<file path="config.mk">
export PLATFORM = ihp-sg13g2
export DESIGN_NAME = logic_unit_pipe
export DESIGN_NICKNAME = d
export VERILOG_FILES = /design/src/rtl/logic_unit_pipe.sv
export SDC_FILE = /design/constraint.sdc
export NUM_CORES = 1
export LEC_CHECK = 0
export BUFFER_PORTS_ARGS = -buffer_cell sg13g2_buf_4
export CORE_MARGIN = 24
export CORE_UTILIZATION = 43
export DETAILED_ROUTE_END_ITERATION = 6
export HOLD_SLACK_MARGIN = 0.05
export PLACE_DENSITY = 0.75
export SETUP_SLACK_MARGIN = 0.5
export SYNTH_ARGS = -nofsm -noshare
export SYNTH_HDL_FRONTEND = slang
export SYNTH_SLANG_ARGS = --single-unit
export TNS_END_PERCENT = 30
</file>
<file path="constraint.sdc">
create_clock -name clk -period 1.5 [get_ports clk]
set_input_delay 0.225 -clock clk [delete_from_list [all_inputs] [get_ports clk]]
set_output_delay 0.225 -clock clk [all_outputs]
set_load 0.01 [all_outputs]
</file>
<file path="src/rtl/logic_unit_pipe.sv">
// Two-stage pipelined bitwise logic unit with optional accumulator and result flags.
// Latency: 2 cycles from accept to out_valid; one result per cycle with out_ready high.
// Backpressure: each stage holds while downstream is full; in_ready is combinational from out_ready.
module logic_unit_pipe #(
    parameter int WIDTH = 8,
    localparam int CW = $clog2(WIDTH + 1)
) (
    input  logic             clk,
    input  logic             rst_n,
    input  logic             in_valid,
    output logic             in_ready,
    input  logic [WIDTH-1:0] a,
    input  logic [WIDTH-1:0] b,
    input  logic [2:0]       op,
    input  logic             use_acc,
    input  logic             acc_wr,
    output logic             out_valid,
    input  logic             out_ready,
    output logic [WIDTH-1:0] result,
    output logic             zero,
    output logic             ones,
    output logic             parity,
    output logic [CW-1:0]    popcnt,
    output logic [WIDTH-1:0] acc
);

    typedef struct packed {
        logic [WIDTH-1:0] res;
        logic             zero;
        logic             ones;
        logic             parity;
        logic [CW-1:0]    popcnt;
    } s2_t;

    logic             s1_vld;
    logic             s2_vld;
    logic [WIDTH-1:0] s1_res;
    logic [WIDTH-1:0] acc_q;
    logic [WIDTH-1:0] a_eff;
    logic [WIDTH-1:0] f_res;
    s2_t              s2_q;
    s2_t              s2_d;
    logic             s2_take;
    logic             s1_take;
    logic             accept;

    assign s2_take  = !s2_vld || out_ready;
    assign s1_take  = !s1_vld || s2_take;
    assign in_ready = rst_n && s1_take;
    assign accept   = in_valid && in_ready;

    always_comb begin
        a_eff = use_acc ? acc_q : a;
        f_res = '0;
        case (op)
            3'b000: f_res = a_eff & b;
            3'b001: f_res = a_eff | b;
            3'b010: f_res = a_eff ^ b;
            3'b011: f_res = ~(a_eff & b);
            3'b100: f_res = ~(a_eff | b);
            3'b101: f_res = ~(a_eff ^ b);
            3'b110: f_res = ~a_eff;
            3'b111: f_res = b;
        endcase
    end

    // Flags are derived from the S1 value so they land in S2 together with it.
    always_comb begin
        s2_d        = '0;
        s2_d.res    = s1_res;
        s2_d.zero   = (s1_res == '0);
        s2_d.ones   = &s1_res;
        s2_d.parity = ^s1_res;
        for (int i = 0; i < WIDTH; i++) begin
            s2_d.popcnt = s2_d.popcnt + CW'(s1_res[i]);
        end
    end

    always_ff @(posedge clk) begin
        if (!rst_n) begin
            s1_vld <= 1'b0;
            s2_vld <= 1'b0;
            s1_res <= '0;
            s2_q   <= '0;
            acc_q  <= '0;
        end else begin
            if (s1_take) begin
                s1_vld <= accept;
                if (accept) begin
                    s1_res <= f_res;
                end
            end
            // Accumulator commits on the accept edge so a dependent request next cycle sees it.
            if (accept && acc_wr) begin
                acc_q <= f_res;
            end
            if (s2_take) begin
                s2_vld <= s1_vld;
                if (s1_vld) begin
                    s2_q <= s2_d;
                end
            end
        end
    end

    assign out_valid = s2_vld;
    assign result    = s2_q.res;
    assign zero      = s2_q.zero;
    assign ones      = s2_q.ones;
    assign parity    = s2_q.parity;
    assign popcnt    = s2_q.popcnt;
    assign acc       = acc_q;

endmodule

</file>
==> impl_metrics.xml, run 1 <==
<?xml version="1.0" encoding="UTF-8"?>
<metrics>
  <group name="worst_setup_path">
    <metric name="critPathCaptureType" unit="">register</metric>
    <metric name="worst_ep_required_time" unit="ns">1.61</metric>
    <metric name="critical_path.endpoint" unit="">popcnt[2]$_SDFFE_PN0P_</metric>
    <metric name="timing.critical_path.slowest_stage_cell" unit="">sg13g2_dfrbpq_2</metric>
    <metric name="path_depth" unit="">7</metric>
    <metric name="r2r-start" unit="">s1_res[1]$_SDFFE_PN0P_</metric>
    <metric name="timing.critical_path.max_delay_family" unit="">XOR/XNOR gates</metric>
    <metric name="path_class" unit="">register to register</metric>
    <metric name="r2r-end" unit="">popcnt[2]$_SDFFE_PN0P_</metric>
    <metric name="r2r.worst_path.cells" unit="">7</metric>
    <metric name="critical_path.most_common_cell" unit="">sg13g2_xnor2_1</metric>
    <metric name="r2r_slack" unit="ns">0.25</metric>
    <metric name="cp_max_fo" unit="">6</metric>
    <metric name="cells_along_the_critical_path" unit="">xnor2_1, xnor2_1, xnor2_1, buf_2, nor4_2, nor4_2, mux2_1</metric>
    <metric name="setup.worst_path.start_class" unit="">register</metric>
    <metric name="critPathBufInv" unit="">1</metric>
    <metric name="slowest_stage_delay_cp" unit="ns">0.22</metric>
    <metric name="worst_setup_path_startpoint" unit="">s1_res[1]$_SDFFE_PN0P_</metric>
    <metric name="crit_arrival" unit="ns">1.35</metric>
  </group>
  <group name="power">
    <metric name="leakage" unit="uW">0.254</metric>
    <metric name="switchingPower" unit="uW">476</metric>
    <metric name="combPwrFrac" unit="%">22.2</metric>
    <metric name="p_int" unit="uW">1680</metric>
    <metric name="p_seq_share" unit="%">56.1</metric>
    <metric name="netSwitchingFraction" unit="%">22.0</metric>
    <metric name="power_density" unit="nW/um2">384</metric>
    <metric name="clock_power_share" unit="%">21.7</metric>
    <metric name="power.ir.vdd_worst" unit="V">0.00461</metric>
  </group>
  <group name="cts">
    <metric name="htreeDepth" unit="">3</metric>
    <metric name="clk-insertion-delay-late" unit="ns">0.22</metric>
    <metric name="cts_made_buffers" unit="">9</metric>
    <metric name="root_buffer" unit="">sg13g2_buf_4</metric>
    <metric name="clock_tree_from_tritoncts" unit="">built</metric>
    <metric name="clk_transition_reported_paths" unit="ns">0.04</metric>
    <metric name="clock_path_buffers" unit="">2</metric>
    <metric name="clock-sinks" unit="">31</metric>
  </group>
  <group name="final_layout">
    <metric name="nNetsFinal" unit="">451</metric>
    <metric name="fin_util" unit="%">61.0</metric>
    <metric name="area_delta_synth_final" unit="%">37.1</metric>
    <metric name="finalInstanceArea" unit="um2">5620</metric>
    <metric name="post_layout_nonfiller_instances" unit="">431</metric>
    <metric name="antennaDiodeCount" unit="">0</metric>
    <metric name="final_layout_size_suffix_gt1_share" unit="%">24.8</metric>
  </group>
  <group name="sta">
    <metric name="worst_case_clock_skew" unit="ns">0.0104</metric>
    <metric name="finalSetupViolCount" unit="">0</metric>
    <metric name="min_period_over_period" unit="%">83.1</metric>
    <metric name="maxSlewViolCount" unit="">0</metric>
    <metric name="clock.fmax" unit="MHz">802</metric>
    <metric name="min_period" unit="ns">1.25</metric>
    <metric name="worst_rel_slew_slack" unit="%">88.9</metric>
    <metric name="timing.final.hold_violations" unit="">0</metric>
    <metric name="worst_margin_pin_slew" unit="ns">0.277</metric>
    <metric name="fanout_violations" unit="">0</metric>
    <metric name="rsz_0062_raised_after_global_routing" unit="">true</metric>
    <metric name="fin_setup_tns" unit="ns">0</metric>
  </group>
  <group name="die">
    <metric name="tap_cells" unit="">0</metric>
    <metric name="die_area" unit="um2">21200</metric>
    <metric name="row_count" unit="">25</metric>
    <metric name="core_area" unit="um2">9210</metric>
    <metric name="die_h" unit="um">146</metric>
    <metric name="num_io_pins" unit="">50</metric>
    <metric name="floorplan.initialDensity" unit="%">44.5</metric>
    <metric name="die_width" unit="um">146</metric>
  </group>
  <group name="routing">
    <metric name="wirelength" unit="um">9350</metric>
    <metric name="detailedRoute.firstPassIterationCount" unit="">4</metric>
    <metric name="detail_route.iter0.violations" unit="">104</metric>
    <metric name="drt-wirelength-per-cell" unit="um">21.7</metric>
    <metric name="detailroute.via_count" unit="">2416</metric>
    <metric name="vias_per_cell" unit="">5.61</metric>
    <metric name="drc_errors" unit="">0</metric>
    <metric name="detail-route-antenna-nets" unit="">0</metric>
  </group>
  <group name="placed_design">
    <metric name="globalplace.congestion" unit="">0.525</metric>
    <metric name="port-buffer-count" unit="">49</metric>
    <metric name="dp.cells" unit="">372</metric>
    <metric name="dpl.hpwl" unit="um">6950</metric>
    <metric name="dpl-instance-area" unit="um2">4980</metric>
  </group>
  <group name="logic_synthesis">
    <metric name="register_area_share_after_synthesis" unit="%">37.1</metric>
    <metric name="synth_area_leaders" unit="">sg13g2_dfrbpq_1 37%, sg13g2_mux2_1 8.4%, sg13g2_nand2_1 7.3%</metric>
    <metric name="synthesis.area_per_instance" unit="um2">13.8</metric>
    <metric name="yosysUniqueCellTypes" unit="">30</metric>
    <metric name="yosys.area.top_type" unit="">sg13g2_dfrbpq_1</metric>
    <metric name="yosys_register_bits" unit="">31</metric>
    <metric name="netlist_instances" unit="">296</metric>
    <metric name="synth_warnings" unit="">1</metric>
    <metric name="synth_top_cell_area_share" unit="%">37.1</metric>
    <metric name="synth_area" unit="um2">4100</metric>
  </group>
  <group name="grt">
    <metric name="number_of_global_route_vias_before_repair" unit="">2356</metric>
    <metric name="grt_start_max_net_pins" unit="">9</metric>
    <metric name="grtUsageTotal" unit="%">5.96</metric>
    <metric name="grt_remaining_overflow" unit="">0</metric>
    <metric name="grt_first_pass_wirelength" unit="um">14600</metric>
    <metric name="initial_antenna_violation_count" unit="">0</metric>
  </group>
  <group name="outcome">
    <metric name="outcome" unit="">finished clean</metric>
  </group>
  <group name="hold_path">
    <metric name="min_path_type" unit="">input port to register</metric>
  </group>
  <group name="run">
    <metric name="cap_violations" unit="">0</metric>
  </group>
</metrics>
[metrics by stage]
| stage | worst slack (ns) | hold WS (ns) | power (uW) |
|---|---|---|---|
| final | 0.253 | 0.200 | 2160 |
| after global routing | 0.197 | 0.173 | 2270 |
| after CTS | 0.279 | 0.187 | 2130 |
| after detailed placement | 0.112 | 0.294 | 1610 |
| after global placement | 0.159 | 0.292 | 1600 |
| after floorplan | 0.243 | 0.289 | 1500 |
[cell families after synthesis]
logic type,Yosys count,synth area share (%)
AO/OA/AOI/OAI,63,15.3
XOR/XNOR,9,3.19
buffers and inverters,35,6.77
flip-flops,31,37.1
multiplexers,19,8.41
other,1,0.177
AND/OR/NAND/NOR,138,29.1
[cell type report]
cell class	count	area (um2)
flip-flops and latches	31	1540
clock inverters	1	5.44
tie cells	31	225
inverters	14	78.0
multi-input cells	229	2410
clock buffers	15	174
fillers	512	3590
repair buffers	110	1180
[power groups by stage]
stage / combinational (uW) / sequential [uW] / clock (uW)
2_1_floorplan: 284 / 1210 / 0
5_1_grt: 526 / 1220 / 527
4_1_cts: 431 / 1210 / 489
6_report: 479 / 1210 / 469
3_3_place_gp: 382 / 1220 / 0
3_5_place_dp: 390 / 1220 / 0
[synthesized netlist by cell type, drive strengths merged]
cell type and n:
a21o 3, a21oi 24, a221oi 7, a22oi 2, and2 13, and3 2
and4 1, buf 21, dfrbpq 31, inv 14, mux2 19, nand2 41
nand2b 5, nand3 12, nand3b 1, nand4 2, nor2 23, nor3 27
nor4 5, o21ai 27, or2 3, or3 3, tiehi 1, xnor2 7
xor2 2
[metal layers]
layer   track usage, %  wire, um  vias to the layer above
Metal5               0         0                        -
Metal1               -         -                     1285
Metal3            9.11      3900                       63
Metal4               0       356                        0
Metal2            15.5      5090                     1068
[worst register-to-register path: stages, from the launching register on]
cell and delay (ns):
sg13g2_dfrbpq_2 0.22, sg13g2_xnor2_1 0.11, sg13g2_xnor2_1 0.14, sg13g2_xnor2_1 0.12, sg13g2_buf_2 0.12, sg13g2_nor4_2 0.05
sg13g2_nor4_2 0.18, sg13g2_mux2_1 0.19
[repair_timing]
item / in CTS / in global routing
endpoints found under the setup margin: 19 / 29
setup buffers: 24 / 19
hold buffers: 0 / 0
gates resized for setup: 11 / 24
pin swaps: 13 / 21
[worst min-delay path by stage]
stage / start / endpoint / depth (start not counted)
after CTS: in_valid / s1_vld$_SDFFE_PN0P_ / 3
after floorplan: s1_vld$_SDFFE_PN0P_ / out_valid$_SDFFE_PN0P_ / 2
final: in_valid / s1_vld$_SDFFE_PN0P_ / 3
after detailed placement: result[5]$_SDFFE_PN0P_ / result[5]$_SDFFE_PN0P_ / 2
after global placement: result[5]$_SDFFE_PN0P_ / result[5]$_SDFFE_PN0P_ / 2
after global routing: rst_n / ones$_SDFFE_PN0P_ / 3
[cell usage in the layout, fill, tap and decap left out, types with 13 or more instances in the layout]
cell and n:
sg13g2_nor2_1 23, sg13g2_buf_4 61, sg13g2_inv_1 14, sg13g2_dfrbpq_1 19, sg13g2_buf_1 59, sg13g2_nand2_1 40
sg13g2_a21oi_1 20, sg13g2_nor3_1 21, sg13g2_mux2_1 13, sg13g2_tiehi 31, sg13g2_o21ai_1 27
[state kept, by name, summed over array words and instances, names as in the netlist]
name and cells:
ones 1, s1_vld 1, result 8, popcnt 2, out_valid 1, acc 8, parity 1, zero 1
s1_res 8
(Power assumes the default switching activity.)
==> run 2, diff against run 1 <==
Clock period 1.5 ns to 1.29 ns, I/O delays scaled along.
==> run 2 against run 1 <==
  * The run now ends with setup timing unresolved
  * Final area up 12%
  * Largest power group unchanged
  * Critical path type unchanged
  * Clock power up 13%
  * Largest cell class unchanged
  * Worst setup slack worse by 0.27 ns
  * Global-route usage up 0.19 points
  * Critical path depth up 1
  * Via count up 3.6%
  * Clock-buffer cell count down 2
  * Cell count up 3.5%
  * Sequential share of layout area down 2.9 points
==> impl_metrics.xml, run 2 (synthesized netlist as in run 1, its figures left out) <==
<?xml version="1.0" encoding="UTF-8"?>
<metrics>
  <group name="outcome">
    <metric name="outcome" unit="">finished, violations left</metric>
    <metric name="violations" unit="">setup timing</metric>
  </group>
  <group name="routing">
    <metric name="wire_length_on_metal4" unit="um">681</metric>
    <metric name="detailroute.via_count" unit="">2504</metric>
    <metric name="wirelength" unit="um">9940</metric>
    <metric name="detailedRoute.firstPassIterationCount" unit="">4</metric>
    <metric name="drt-metal2-wl" unit="um">5370</metric>
    <metric name="detail_route.iter0.violations" unit="">177</metric>
    <metric name="routed_length_on_metal3" unit="um">3890</metric>
    <metric name="drt-wirelength-per-cell" unit="um">22.3</metric>
    <metric name="detail-route-antenna-nets" unit="">0</metric>
    <metric name="drc_errors" unit="">0</metric>
    <metric name="vias_per_cell" unit="">5.61</metric>
  </group>
  <group name="final_layout">
    <metric name="area_delta_synth_final" unit="%">53.8</metric>
    <metric name="antennaDiodeCount" unit="">0</metric>
    <metric name="finalInstanceArea" unit="um2">6300</metric>
    <metric name="fill_cells" unit="">457</metric>
    <metric name="fin_util" unit="%">68.5</metric>
    <metric name="nNetsFinal" unit="">468</metric>
    <metric name="final_layout_size_suffix_gt1_share" unit="%">35.4</metric>
    <metric name="multi_input_comb_area" unit="um2">2540</metric>
    <metric name="final_cell_mix" unit="">56 x sg13g2_buf_1, 50 x sg13g2_buf_4, 31 x sg13g2_tiehi</metric>
    <metric name="sequential_cell_area" unit="um2">1550</metric>
    <metric name="layout.cells.most_common" unit="">sg13g2_buf_1</metric>
  </group>
  <group name="power">
    <metric name="design_power_total" unit="uW">2590</metric>
    <metric name="power_density" unit="nW/um2">412</metric>
    <metric name="power.ir.vdd_worst" unit="V">0.00268</metric>
    <metric name="leakage" unit="uW">0.235</metric>
  </group>
  <group name="worst_setup_path">
    <metric name="cp_max_fo" unit="">7</metric>
    <metric name="r2r_slack" unit="ns">-0.01</metric>
    <metric name="r2r-start" unit="">s1_res[6]$_SDFFE_PN0P_</metric>
    <metric name="critPathCaptureType" unit="">register</metric>
    <metric name="crit_arrival" unit="ns">1.42</metric>
    <metric name="worst_setup_path_startpoint" unit="">s1_res[6]$_SDFFE_PN0P_</metric>
    <metric name="worst_ep_required_time" unit="ns">1.40</metric>
    <metric name="path_class" unit="">register to register</metric>
    <metric name="setup.worst_path.start_class" unit="">register</metric>
  </group>
  <group name="sta">
    <metric name="maxSlewViolCount" unit="">0</metric>
    <metric name="min_period" unit="ns">1.30</metric>
    <metric name="rsz_0062_raised_after_global_routing" unit="">true</metric>
    <metric name="worst_case_clock_skew" unit="ns">0.00908</metric>
    <metric name="worst_margin_pin_slew" unit="ns">0.339</metric>
    <metric name="min_period_over_period" unit="%">101</metric>
    <metric name="timing.final.hold_violations" unit="">0</metric>
    <metric name="hold-worst-slack" unit="ns">0.151</metric>
    <metric name="postLayoutSetupSlackWorst" unit="ns">-0.0132</metric>
    <metric name="finalSetupViolCount" unit="">1</metric>
    <metric name="clock.fmax" unit="MHz">767</metric>
    <metric name="fanout_violations" unit="">0</metric>
    <metric name="worst_rel_slew_slack" unit="%">86.5</metric>
  </group>
  <group name="placed_design">
    <metric name="globalplace.congestion" unit="">0.516</metric>
    <metric name="dpl-instance-area" unit="um2">5030</metric>
    <metric name="port-buffer-count" unit="">49</metric>
    <metric name="dpl.hpwl" unit="um">7110</metric>
  </group>
  <group name="run">
    <metric name="cap_violations" unit="">0</metric>
  </group>
  <group name="cts">
    <metric name="htreeDepth" unit="">3</metric>
    <metric name="cts_made_buffers" unit="">9</metric>
    <metric name="postCtsHoldBufs" unit="">0</metric>
    <metric name="root_buffer" unit="">sg13g2_buf_4</metric>
    <metric name="clock_tree_from_tritoncts" unit="">built</metric>
    <metric name="clk-insertion-delay-late" unit="ns">0.22</metric>
    <metric name="clock-sinks" unit="">31</metric>
    <metric name="clock_path_buffers" unit="">2</metric>
    <metric name="clk_transition_reported_paths" unit="ns">0.04</metric>
  </group>
  <group name="die">
    <metric name="tap_cells" unit="">0</metric>
    <metric name="die_width" unit="um">146</metric>
    <metric name="num_io_pins" unit="">50</metric>
    <metric name="die_area" unit="um2">21200</metric>
    <metric name="row_count" unit="">25</metric>
    <metric name="floorplan.initialDensity" unit="%">44.5</metric>
    <metric name="die_h" unit="um">146</metric>
    <metric name="core_area" unit="um2">9210</metric>
  </group>
  <group name="grt">
    <metric name="grt_first_pass_wirelength" unit="um">15000</metric>
    <metric name="grt_remaining_overflow" unit="">0</metric>
    <metric name="number_of_global_route_vias_before_repair" unit="">2396</metric>
    <metric name="grtUsageTotal" unit="%">6.15</metric>
    <metric name="initial_antenna_violation_count" unit="">0</metric>
    <metric name="grt_start_max_net_pins" unit="">9</metric>
  </group>
  <group name="hold_path">
    <metric name="worst_hold_startpoint" unit="">in_valid</metric>
    <metric name="min_path_type" unit="">input port to register</metric>
  </group>
</metrics>
[run 2: cell types whose count changed in the layout (fill, tap and decap cells not counted), sizes merged]
cell	previous run	this run
buf	125	140
[run 2: critical path, cell delays in order (launching register included)]
cell,delay [ns]
sg13g2_dfrbpq_2,0.22
sg13g2_buf_2,0.09
sg13g2_and3_1,0.08
sg13g2_o21ai_1,0.07
sg13g2_nand4_1,0.15
sg13g2_buf_4,0.12
sg13g2_and4_1,0.10
sg13g2_nor4_2,0.18
sg13g2_mux2_1,0.19
[run 2: worst paths after layout]
kind | endpoint | cells after the start
max | popcnt[2]$_SDFFE_PN0P_ | 8
min reg2reg | result[7]$_SDFFE_PN0P_ | 2
min | s1_vld$_SDFFE_PN0P_ | 3
max reg2reg | popcnt[2]$_SDFFE_PN0P_ | 8
[run 2: area by class of cell]
cell class / count / area share (%)
clock buffer: 13 / 2.53
clock inverter: 1 / 0.0864
inverter: 14 / 1.24
multi-input combinational: 229 / 40.4
sequential: 31 / 24.5
tie: 31 / 3.57
timing repair buffer: 127 / 27.7
[run 2: where the power goes]
part	total [uW]	switching, uW	internal (uW)
clock network	532	241	292
registers	1410	36.5	1370
logic	652	308	344
total	2590	585	2010
[run 2: metrics by stage]
step | instances | TNS [ns] | worst slack [ns]
4_1_cts | 428 | 0 | 0.0350
3_5_place_dp | 379 | -0.0894 | -0.0636
2_1_floorplan | 326 | 0 | 0.0327
5_1_grt | 446 | -0.176 | -0.0777
6_report | 446 | -0.0132 | -0.0132
3_3_place_gp | 379 | -0.00290 | -0.00290
[run 2: layer usage]
metal	global-route usage, %	up-vias	part of all wire [%]
Metal1	-	1316	-
Metal5	0	-	0
Metal2	16.4	1077	54
Metal4	0.128	0	6.9
Metal3	8.93	111	39
[run 2: what timing repair did]
item,in CTS,in global routing
setup buffers,35,18
resized for setup,29,86
pin swaps,20,33
setup endpoints to repair,30,39
==> run 3, diff against run 2 <==
--- a/constraint.sdc
+++ b/constraint.sdc
@@ -3,2 +3,2 @@
 set_output_delay 0.1935 -clock clk [all_outputs]
-set_load 0.01 [all_outputs]
+set_load 0.005 [all_outputs]
==> run 3 against run 2 <==
  * The run now ends clean
  * Wire length is 2.4% lower
  * Power is 2.0% lower
  * Sequential power hardly changed
  * Final area is 4.8% lower
  * Clock-buffer cell count is 2 higher
  * Critical path type unchanged
==> impl_metrics.xml, run 3 (synthesized netlist as in run 1, its figures left out) <==
<?xml version="1.0" encoding="UTF-8"?>
<metrics>
  <group name="cts">
    <metric name="clock_tree_from_tritoncts" unit="">built</metric>
    <metric name="clk_transition_reported_paths" unit="ns">0.04</metric>
    <metric name="clock_path_buffers" unit="">2</metric>
    <metric name="root_buffer" unit="">sg13g2_buf_4</metric>
    <metric name="clock-sinks" unit="">31</metric>
    <metric name="cts_made_buffers" unit="">9</metric>
    <metric name="htreeDepth" unit="">3</metric>
    <metric name="postCtsHoldBufs" unit="">0</metric>
    <metric name="clk-insertion-delay-late" unit="ns">0.22</metric>
  </group>
  <group name="grt">
    <metric name="grtUsageTotal" unit="%">6.00</metric>
    <metric name="initial_antenna_violation_count" unit="">0</metric>
    <metric name="grt_start_max_net_pins" unit="">9</metric>
    <metric name="grt_remaining_overflow" unit="">0</metric>
    <metric name="grt_first_pass_wirelength" unit="um">14600</metric>
    <metric name="number_of_global_route_vias_before_repair" unit="">2333</metric>
  </group>
  <group name="outcome">
    <metric name="outcome" unit="">finished clean</metric>
  </group>
  <group name="sta">
    <metric name="fin_setup_tns" unit="ns">0</metric>
    <metric name="timing.final.hold_violations" unit="">0</metric>
    <metric name="min_period_over_period" unit="%">97.7</metric>
    <metric name="min_period" unit="ns">1.26</metric>
    <metric name="worst_margin_pin_slew" unit="ns">0.317</metric>
    <metric name="worst_rel_slew_slack" unit="%">87.4</metric>
    <metric name="fanout_violations" unit="">0</metric>
    <metric name="hold-worst-slack" unit="ns">0.147</metric>
    <metric name="worst_case_clock_skew" unit="ns">0.00649</metric>
    <metric name="clock.fmax" unit="MHz">793</metric>
    <metric name="rsz_0062_raised_after_global_routing" unit="">true</metric>
    <metric name="maxSlewViolCount" unit="">0</metric>
    <metric name="finalSetupViolCount" unit="">0</metric>
  </group>
  <group name="routing">
    <metric name="wire_length_on_metal4" unit="um">501</metric>
    <metric name="wirelength" unit="um">9700</metric>
    <metric name="detailroute.via_count" unit="">2462</metric>
    <metric name="drc_errors" unit="">0</metric>
    <metric name="detail_route.iter0.violations" unit="">243</metric>
    <metric name="detailedRoute.firstPassIterationCount" unit="">4</metric>
    <metric name="drt-wirelength-per-cell" unit="um">22.2</metric>
    <metric name="vias_per_cell" unit="">5.65</metric>
    <metric name="detail-route-antenna-nets" unit="">0</metric>
    <metric name="drt-metal2-wl" unit="um">5380</metric>
    <metric name="routed_length_on_metal3" unit="um">3820</metric>
  </group>
  <group name="worst_setup_path">
    <metric name="critPathCaptureType" unit="">register</metric>
    <metric name="r2r_slack" unit="ns">0.03</metric>
    <metric name="slowest_stage_delay_cp" unit="ns">0.21</metric>
    <metric name="r2r-start" unit="">s1_res[5]$_SDFFE_PN0P_</metric>
    <metric name="cp_max_fo" unit="">7</metric>
    <metric name="timing.critical_path.max_delay_family" unit="">simple AND/OR/NAND/NOR gates</metric>
    <metric name="timing.critical_path.slowest_stage_cell" unit="">sg13g2_dfrbpq_2</metric>
    <metric name="r2r.worst_path.cells" unit="">7</metric>
    <metric name="critPathBufInv" unit="">1</metric>
    <metric name="path_class" unit="">register to register</metric>
    <metric name="worst_ep_required_time" unit="ns">1.40</metric>
    <metric name="cells_along_the_critical_path" unit="">or3_2, a21o_1, nand4_1, buf_2, nor4_1, nor4_2, mux2_1</metric>
    <metric name="crit_arrival" unit="ns">1.37</metric>
    <metric name="setup.worst_path.start_class" unit="">register</metric>
    <metric name="r2r-end" unit="">popcnt[2]$_SDFFE_PN0P_</metric>
  </group>
  <group name="die">
    <metric name="die_width" unit="um">146</metric>
    <metric name="die_h" unit="um">146</metric>
    <metric name="die_area" unit="um2">21200</metric>
    <metric name="num_io_pins" unit="">50</metric>
    <metric name="floorplan.initialDensity" unit="%">44.5</metric>
    <metric name="core_area" unit="um2">9210</metric>
    <metric name="tap_cells" unit="">0</metric>
    <metric name="row_count" unit="">25</metric>
  </group>
  <group name="final_layout">
    <metric name="area_delta_synth_final" unit="%">46.4</metric>
    <metric name="final_layout_size_suffix_gt1_share" unit="%">31.2</metric>
    <metric name="nNetsFinal" unit="">456</metric>
    <metric name="final_cell_mix" unit="">53 x sg13g2_buf_4, 50 x sg13g2_buf_1, 34 x sg13g2_nand2_1</metric>
    <metric name="antennaDiodeCount" unit="">0</metric>
    <metric name="layout.cells.most_common" unit="">sg13g2_buf_4</metric>
  </group>
  <group name="placed_design">
    <metric name="globalplace.congestion" unit="">0.510</metric>
    <metric name="dpl.hpwl" unit="um">7030</metric>
    <metric name="port-buffer-count" unit="">49</metric>
  </group>
  <group name="hold_path">
    <metric name="min_delay_worst_endpoint" unit="">s1_vld$_SDFFE_PN0P_</metric>
    <metric name="min_path_type" unit="">input port to register</metric>
    <metric name="worst_hold_path.num_cells" unit="">3</metric>
    <metric name="worst_hold_startpoint" unit="">in_valid</metric>
  </group>
  <group name="run">
    <metric name="cap_violations" unit="">0</metric>
  </group>
  <group name="power">
    <metric name="leakage" unit="uW">0.244</metric>
    <metric name="power.ir.vdd_worst" unit="V">0.00392</metric>
    <metric name="power_density" unit="nW/um2">424</metric>
  </group>
</metrics>
-- run 3: cell types whose count changed in the layout (fill, tap and decap cells not counted), moves of 6 or more --
cell            delta
sg13g2_buf_1       -6
sg13g2_a21oi_2     -8
sg13g2_nand2_2     -6
sg13g2_nand2_1     +6
sg13g2_a21oi_1     +8
-- run 3: worst min-delay path, stage by stage --
cell and delay [ns]:
sg13g2_buf_4 0.06, sg13g2_inv_1 0.03, sg13g2_a21oi_1 0.05
-- run 3: how the worst max path moves through the flow --
stage | start | endpoint | slack, ns | depth (start not counted)
floorplan | s1_res[1]$_SDFFE_PN0P_ | popcnt[2]$_SDFFE_PN0P_ | 0.03 | 6
global placement | s1_res[5]$_SDFFE_PN0P_ | popcnt[2]$_SDFFE_PN0P_ | 0.02 | 6
detailed placement | s1_res[5]$_SDFFE_PN0P_ | popcnt[2]$_SDFFE_PN0P_ | -0.02 | 6
CTS | s1_res[6]$_SDFFE_PN0P_ | popcnt[2]$_SDFFE_PN0P_ | 0.06 | 7
global route | s1_res[6]$_SDFFE_PN0P_ | popcnt[2]$_SDFFE_PN0P_ | -0.04 | 7
finish | s1_res[5]$_SDFFE_PN0P_ | popcnt[2]$_SDFFE_PN0P_ | 0.03 | 7
-- run 3: where the power goes --
part	switching (uW)	internal, uW	total (uW)
Sequential	37.2	1370	1410
Combinational	274	306	580
Clock	243	309	552
-- run 3: cell type report --
class	count	area, um2
fill	490	3210
multi-input combinational	229	2460
sequential	31	1540
timing repair buffer	115	1520
tie	31	225
clock buffer	15	174
inverter	14	78.0
clock inverter	1	5.44
-- run 3: per-stage QoR --
stage	setup WS [ns]	area, um2	util (%)	total power (uW)	cells
global route	-0.0413	6000	65.2	2660	436
floorplan	0.0327	4410	-	1740	326
detailed placement	-0.0247	5050	54.9	1890	377
global placement	0.0159	5050	54.9	1870	377
finish	0.0297	6000	65.2	2540	436
CTS	0.0573	5570	60.5	2490	426
-- run 3: timing repair --
item                       4_1_cts  5_1_grt
pin swaps                       14       31
setup endpoints to repair       30       37
resized for setup               24       56
setup buffers                   33       10
-- run 3: metal layers --
metal	track usage [%]	vias up	share of wire (%)
Metal4	0.0642	0	5.2
Metal1	-	1291	-
Metal5	0	-	0
Metal2	16.6	1078	55
Metal3	8.32	93	39
